--- config.mk ---
export PLATFORM = ihp-sg13g2
export DESIGN_NAME = noc_box
export DESIGN_NICKNAME = d
export VERILOG_FILES = /design/src/rtl/noc_box.sv
export SDC_FILE = /design/constraint.sdc
export NUM_CORES = 2
export LEC_CHECK = 0
export ABC_AREA = 0
export ABC_CLOCK_PERIOD_IN_PS = 1670
export BUFFER_PORTS_ARGS = -buffer_cell sg13g2_buf_2
export CELL_PAD_IN_SITES_DETAIL_PLACEMENT = 1
export CELL_PAD_IN_SITES_GLOBAL_PLACEMENT = 1
export CORE_UTILIZATION = 49
export CTS_CLUSTER_DIAMETER = 50
export DETAILED_ROUTE_END_ITERATION = 7
export GPL_TIMING_DRIVEN = 0
export PLACE_DENSITY = 0.87
export SYNTH_ARGS = -nofsm -noshare
export SYNTH_HDL_FRONTEND = slang
export SYNTH_SLANG_ARGS = --single-unit
--- constraint.sdc ---
create_clock -name clk -period 1.67 [get_ports clk]
set_clock_uncertainty 0.05 [all_clocks]
set_input_delay 0.167 -clock clk [delete_from_list [all_inputs] [get_ports clk]]
set_output_delay 0.167 -clock clk [all_outputs]
set_load 0.02 [all_outputs]
--- src/rtl/noc_box.sv ---
// NOC target device: decodes byte-serial READ/WRITE requests into a 256-byte register memory and
// returns responses. Define NOC_BOX_WRESP_EN to have each accepted WRITE answered with WRITE_RESP.
module noc_box #(
  parameter logic [7:0] DEV_ID = 8'h40
) (
  input  logic       clk,
  input  logic       reset,
  input  logic       noc_to_dev_ctl,
  input  logic [7:0] noc_to_dev_data,
  output logic       noc_from_dev_ctl,
  output logic [7:0] noc_from_dev_data
);

  localparam logic [2:0] CMD_READ       = 3'd1;
  localparam logic [2:0] CMD_READ_RESP  = 3'd2;
  localparam logic [2:0] CMD_WRITE      = 3'd3;
  localparam logic [2:0] CMD_WRITE_RESP = 3'd4;

  typedef enum logic [2:0] {R_IDLE, R_DEST, R_SRC, R_ADDR, R_WDATA, R_SKIP} rx_state_e;
  typedef enum logic [2:0] {T_IDLE, T_CMD, T_DEST, T_SRC, T_DATA, T_STATUS} tx_state_e;

  rx_state_e  rx_state_q, rx_state_d;
  logic       rx_write_q, rx_write_d;
  logic [1:0] alen_q, alen_d;
  logic [2:0] dlen_q, dlen_d;
  logic [7:0] src_q, src_d;
  logic [7:0] cnt_q, cnt_d;
  logic [7:0] idx_q, idx_d;

  tx_state_e  tx_state_q, tx_state_d;
  logic       tx_write_q, tx_write_d;
  logic [2:0] tx_dlen_q, tx_dlen_d;
  logic [7:0] tx_dest_q, tx_dest_d;
  logic [7:0] tx_idx_q, tx_idx_d;
  logic [7:0] tx_cnt_q, tx_cnt_d;

  logic [7:0] mem_q [256];
  logic       mem_we;
  logic [7:0] mem_waddr, mem_wdata;

  logic       tx_start, tx_start_write;
  logic [7:0] tx_start_idx;
  logic       cmd_start;
  logic [7:0] alen_last, dlen_last, tx_dlen_last;

  assign alen_last    = (8'd1 << alen_q) - 8'd1;
  assign dlen_last    = (8'd1 << dlen_q) - 8'd1;
  assign tx_dlen_last = (8'd1 << tx_dlen_q) - 8'd1;

  // Commands are only taken while the transmitter is idle; anything else is dropped.
  assign cmd_start = noc_to_dev_ctl && (tx_state_q == T_IDLE) &&
                     ((noc_to_dev_data[2:0] == CMD_READ) || (noc_to_dev_data[2:0] == CMD_WRITE));

  always_comb begin
    rx_state_d     = rx_state_q;
    rx_write_d     = rx_write_q;
    alen_d         = alen_q;
    dlen_d         = dlen_q;
    src_d          = src_q;
    cnt_d          = cnt_q;
    idx_d          = idx_q;
    mem_we         = 1'b0;
    mem_waddr      = idx_q;
    mem_wdata      = noc_to_dev_data;
    tx_start       = 1'b0;
    tx_start_write = 1'b0;
    tx_start_idx   = idx_q;
    if (noc_to_dev_ctl) begin
      // Any ctl byte ends the packet in flight and is decoded afresh.
      rx_state_d = R_IDLE;
      if (cmd_start) begin
        rx_state_d = R_DEST;
        rx_write_d = (noc_to_dev_data[2:0] == CMD_WRITE);
        alen_d     = noc_to_dev_data[7:6];
        dlen_d     = noc_to_dev_data[5:3];
      end
    end else begin
      case (rx_state_q)
        R_DEST: rx_state_d = (noc_to_dev_data == DEV_ID) ? R_SRC : R_SKIP;
        R_SRC: begin
          src_d      = noc_to_dev_data;
          cnt_d      = 8'd0;
          rx_state_d = R_ADDR;
        end
        R_ADDR: begin
          if (cnt_q == 8'd0) idx_d = noc_to_dev_data;
          cnt_d = cnt_q + 8'd1;
          if (cnt_q == alen_last) begin
            cnt_d = 8'd0;
            if (rx_write_q) begin
              rx_state_d = R_WDATA;
            end else begin
              rx_state_d   = R_IDLE;
              tx_start     = 1'b1;
              tx_start_idx = (cnt_q == 8'd0) ? noc_to_dev_data : idx_q;
            end
          end
        end
        R_WDATA: begin
          mem_we = 1'b1;
          idx_d  = idx_q + 8'd1;
          cnt_d  = cnt_q + 8'd1;
          if (cnt_q == dlen_last) begin
            rx_state_d = R_IDLE;
`ifdef NOC_BOX_WRESP_EN
            tx_start       = 1'b1;
            tx_start_write = 1'b1;
`endif
          end
        end
        default: ;
      endcase
    end
  end

  always_comb begin
    tx_state_d        = tx_state_q;
    tx_write_d        = tx_write_q;
    tx_dlen_d         = tx_dlen_q;
    tx_dest_d         = tx_dest_q;
    tx_idx_d          = tx_idx_q;
    tx_cnt_d          = tx_cnt_q;
    noc_from_dev_ctl  = 1'b1;
    noc_from_dev_data = 8'h00;
    case (tx_state_q)
      T_IDLE: begin
        if (tx_start) begin
          tx_state_d = T_CMD;
          tx_write_d = tx_start_write;
          tx_dlen_d  = dlen_q;
          tx_dest_d  = src_q;
          tx_idx_d   = tx_start_idx;
          tx_cnt_d   = 8'd0;
        end
      end
      T_CMD: begin
        noc_from_dev_data = tx_write_q ? {5'b00000, CMD_WRITE_RESP}
                                       : {2'b00, tx_dlen_q, CMD_READ_RESP};
        tx_state_d = T_DEST;
      end
      T_DEST: begin
        noc_from_dev_ctl  = 1'b0;
        noc_from_dev_data = tx_dest_q;
        tx_state_d        = T_SRC;
      end
      T_SRC: begin
        noc_from_dev_ctl  = 1'b0;
        noc_from_dev_data = DEV_ID;
        tx_state_d        = tx_write_q ? T_STATUS : T_DATA;
      end
      T_DATA: begin
        // Memory is sampled as each byte goes out.
        noc_from_dev_ctl  = 1'b0;
        noc_from_dev_data = mem_q[tx_idx_q];
        tx_idx_d          = tx_idx_q + 8'd1;
        tx_cnt_d          = tx_cnt_q + 8'd1;
        if (tx_cnt_q == tx_dlen_last) tx_state_d = T_IDLE;
      end
      T_STATUS: begin
        noc_from_dev_ctl  = 1'b0;
        noc_from_dev_data = 8'h00;
        tx_state_d        = T_IDLE;
      end
      default: tx_state_d = T_IDLE;
    endcase
  end

  always_ff @(posedge clk) begin
    if (reset) begin
      rx_state_q <= R_IDLE;
      rx_write_q <= 1'b0;
      alen_q     <= 2'd0;
      dlen_q     <= 3'd0;
      src_q      <= 8'h00;
      cnt_q      <= 8'h00;
      idx_q      <= 8'h00;
      tx_state_q <= T_IDLE;
      tx_write_q <= 1'b0;
      tx_dlen_q  <= 3'd0;
      tx_dest_q  <= 8'h00;
      tx_idx_q   <= 8'h00;
      tx_cnt_q   <= 8'h00;
      for (int i = 0; i < 256; i++) mem_q[i] <= 8'h00;
    end else begin
      rx_state_q <= rx_state_d;
      rx_write_q <= rx_write_d;
      alen_q     <= alen_d;
      dlen_q     <= dlen_d;
      src_q      <= src_d;
      cnt_q      <= cnt_d;
      idx_q      <= idx_d;
      tx_state_q <= tx_state_d;
      tx_write_q <= tx_write_d;
      tx_dlen_q  <= tx_dlen_d;
      tx_dest_q  <= tx_dest_d;
      tx_idx_q   <= tx_idx_d;
      tx_cnt_q   <= tx_cnt_d;
      if (mem_we) mem_q[mem_waddr] <= mem_wdata;
    end
  end

endmodule

==> results_dict.tcl <==
set metrics [dict create \
    placedCellCount 12100 \
    synth_most_common_cell "mux2_1" \
    r2r_slack_ps -680 \
    grt_max_degree 17 \
    drt_iter0_drc 14200 \
    fin_cells 13000 \
    grt_overflow 0 \
    yosysWarnings 1 \
    cts_root_buf "buf_16" \
    finalNetCount 12700 \
    critPathBufInv 5 \
    hold_class "in2reg" \
    fmax_mhz 258 \
    portBuffers 16 \
    worstSetupPathType "reg2out" \
    via_per_inst 7.96 \
    syn_to_final_growth_pct 27.1 \
    num_vias 104000 \
    fin_ws_ps -2210 \
    grt.total_usage_pct 22.6 \
    timing_hold_violations_final 0 \
    clockBufferDepth 4 \
    worstPathCellList "buf_1 > inv_1 > buf_1 > buf_1 > nand2_1 > a21oi_1 > nand4_1 > o21ai_1 > o21ai_1 > buf_2" \
    cts_tree "done" \
    initial_core_util_pct 49.3 \
    detail_route.wl_per_cell_um 70.3 \
    whs_endpoint "src_q[0]$_SDFFE_PP0P_" \
    outcome "finished with violations" \
    synthCells 9270 \
    required_ps 1450 \
    dpl.hpwl_mm 586 \
    fin_crit_sh_pct 232 \
    cts.sinks 2119 \
    crit_fanout 8 \
    core_um2 419000 \
    die_w_um 685 \
    place_ws_ps -4220 \
    grt_pass1_vias 93800 \
    drv_fanout 7 \
    cts_buffers 443 \
    r2r_end "mem_q[131][2]$_SDFFCE_PN0P_" \
    die_area_um2 469000 \
    r2r_cells 11 \
    slew_viol_final 0 \
    insertion_delay_ps 490 \
    violations "max-fanout violations, negative setup slack" \
    yosys.cell_types.count 37 \
    synthesis.area_um2 207000 \
    r2r_start "idx_q[7]$_SDFFE_PP0P_" \
    postRouteAntennaNets 0 \
    first_pass_iters 6 \
    worst_slew_pin_slew_ps 826 \
    peakVddDrop_v 0.0118 \
    nWellTaps 0 \
    maxCapViolations 0 \
    place.gp.congestion 0.579 \
    drt_wl_total_mm 914 \
    grt_pass1_wl_mm 1110 \
    worstHoldPathCells 5 \
    cp.arrival_ps 3660 \
    yosysTopAreaCell "dfrbpq_1" \
    slew_headroom_pct 67.0 \
    leakage_nw 10600 \
    synthTopCellsByArea "dfrbpq_1 (50%), mux2_1 (19%), mux4_1 (9.5%)" \
    route.detailed.drc 0 \
    fill_cells 23400 \
    crit_family "buffers and inverters" \
    ys_seq_area_share_pct 50.2 \
    crit_path_frequent_cell "buf_1" \
    final_util_pct 62.7 \
    min_from "noc_to_dev_ctl" \
    rows 171 \
    setup_viol 2113 \
    synth_flop_cell "dfrbpq_1" \
    grt_setup_unrepaired "true" \
    min_period_ps 3880 \
    path_clk_slew_ps 30 \
    synth.avg_cell_area_um2 22.3 \
    slowest_stage "buf_1" \
    die_h_um 685 \
    crit_path_end_kind "output pin" \
    ios 20 \
    synth_top_area_share_pct 50.2 \
    htree_levels 6 \
    start_kind "register" \
    p_per_area_nw_per_um2 538 \
    max_stage_delay_ps 610 \
    drive_above_1_share_pct 13.9 \
    ys_seq_elements 2119 \
    multi_input_area_um2 89800 \
    regArea_um2 104000 \
    ys_top_cells_by_count "mux2_1 (2167), dfrbpq_1 (2119), nor2b_1 (2079)" \
    antenna_found_initial 14 \
]
## metrics by stage
stage | setup TNS [ps] | hold slack [ps] | power [mW] | instance area [um2]
6_report | -831240 | 202 | 142 | 263000
5_1_grt | -923840 | 39.4 | 142 | 263000
4_1_cts | -524300 | 13.4 | 138 | 260000
3_5_place_dp | -1498220 | 240 | 72.6 | 227000
3_3_place_gp | -593730 | 230 | 72.2 | 222000
2_1_floorplan | -4.98 | 223 | 71.1 | 222000
## layout by cell type, fill, tap and decap left out, types with 136 or more instances in the layout
cell and count:
buf_16 661, nand2_2 174, mux2_1 2159, tiehi 2119, buf_8 430, nand2_1 224, buf_1 1106, buf_4 199
dfrbpq_1 2106, buf_2 136, o21ai_1 139, nor2b_1 2077, mux4_1 515
## cells by family (layout without fill, tap and decap cells)
family	count (synthesis)	after routing	synth area share [%]
other	1	2153	0.00351
AOI/OAI and AO/OA	366	366	1.80
and+or+nand+nor	2939	2939	12.9
DFF	2119	2119	50.2
muxes	2682	2682	28.5
buffers and inverters	1155	2729	6.56
xor gates and xnor gates	8	8	0.0561
## report_power, final
| group | internal, mW | switching [mW] |
|---|---|---|
| clock | 45.8 | 22.8 |
| combinational | 0.732 | 3.39 |
| sequential | 68.8 | 0.0290 |
| total | 115 | 26.2 |
## state kept, by name (all words and copies together) (netlist names), named ones only
signal / flops
mem_q: 2048
cnt_q: 8
idx_q: 8
src_q: 8
tx_cnt_q: 8
tx_dest_q: 8
tx_idx_q: 8
dlen_q: 3
rx_state_q: 3
tx_dlen_q: 3
tx_state_q: 3
alen_q: 2
rx_write_q: 1
## layout make-up
class | instances | share of cell area, %
diodes | 34 | 0.0704
plain buffers | 1102 | 6.11
clock buffers | 553 | 9.00
clock inverters | 156 | 0.459
inverters | 37 | 0.0828
multi-input cells | 5995 | 34.2
flip-flops and latches | 2119 | 39.5
tie cells | 2119 | 5.85
repair buffers | 881 | 4.80
## what timing repair did
item / in CTS / in global routing
setup buffers: 137 / 79
setup endpoints to repair: 2110 / 2125
gates resized for setup: 860 / 239
pin swaps: 89 / 86
endpoints found under the hold margin: 7 / 0
hold buffers: 4 / 0
## worst max path at each step
stage	startpoint	to	slack, ps	cells past startpoint
floorplan	register	noc_from_dev_data[0]	-5	9
global placement	register	noc_from_dev_data[2]	-2050	11
detailed placement	register	noc_from_dev_data[5]	-4220	15
CTS	register	noc_from_dev_data[6]	-2000	13
global route	register	noc_from_dev_data[0]	-2220	14
finish	register	noc_from_dev_data[5]	-2210	10
## worst min-delay path: cells and delay by family
family	cells	cell delay, ps
buffers and inverters	2	230
AOI/OAI and AO/OA	1	70
and+or+nand+nor	2	230
## metal layers
metal   vias up  track usage (%)  wire, um
Metal1    39400                -         -
Metal2    51700             47.9    363000
Metal3    11000             32.9    349000
Metal4     1522             9.60    167000
Metal5        -             2.08     34700
(Power assumes the default switching activity.)
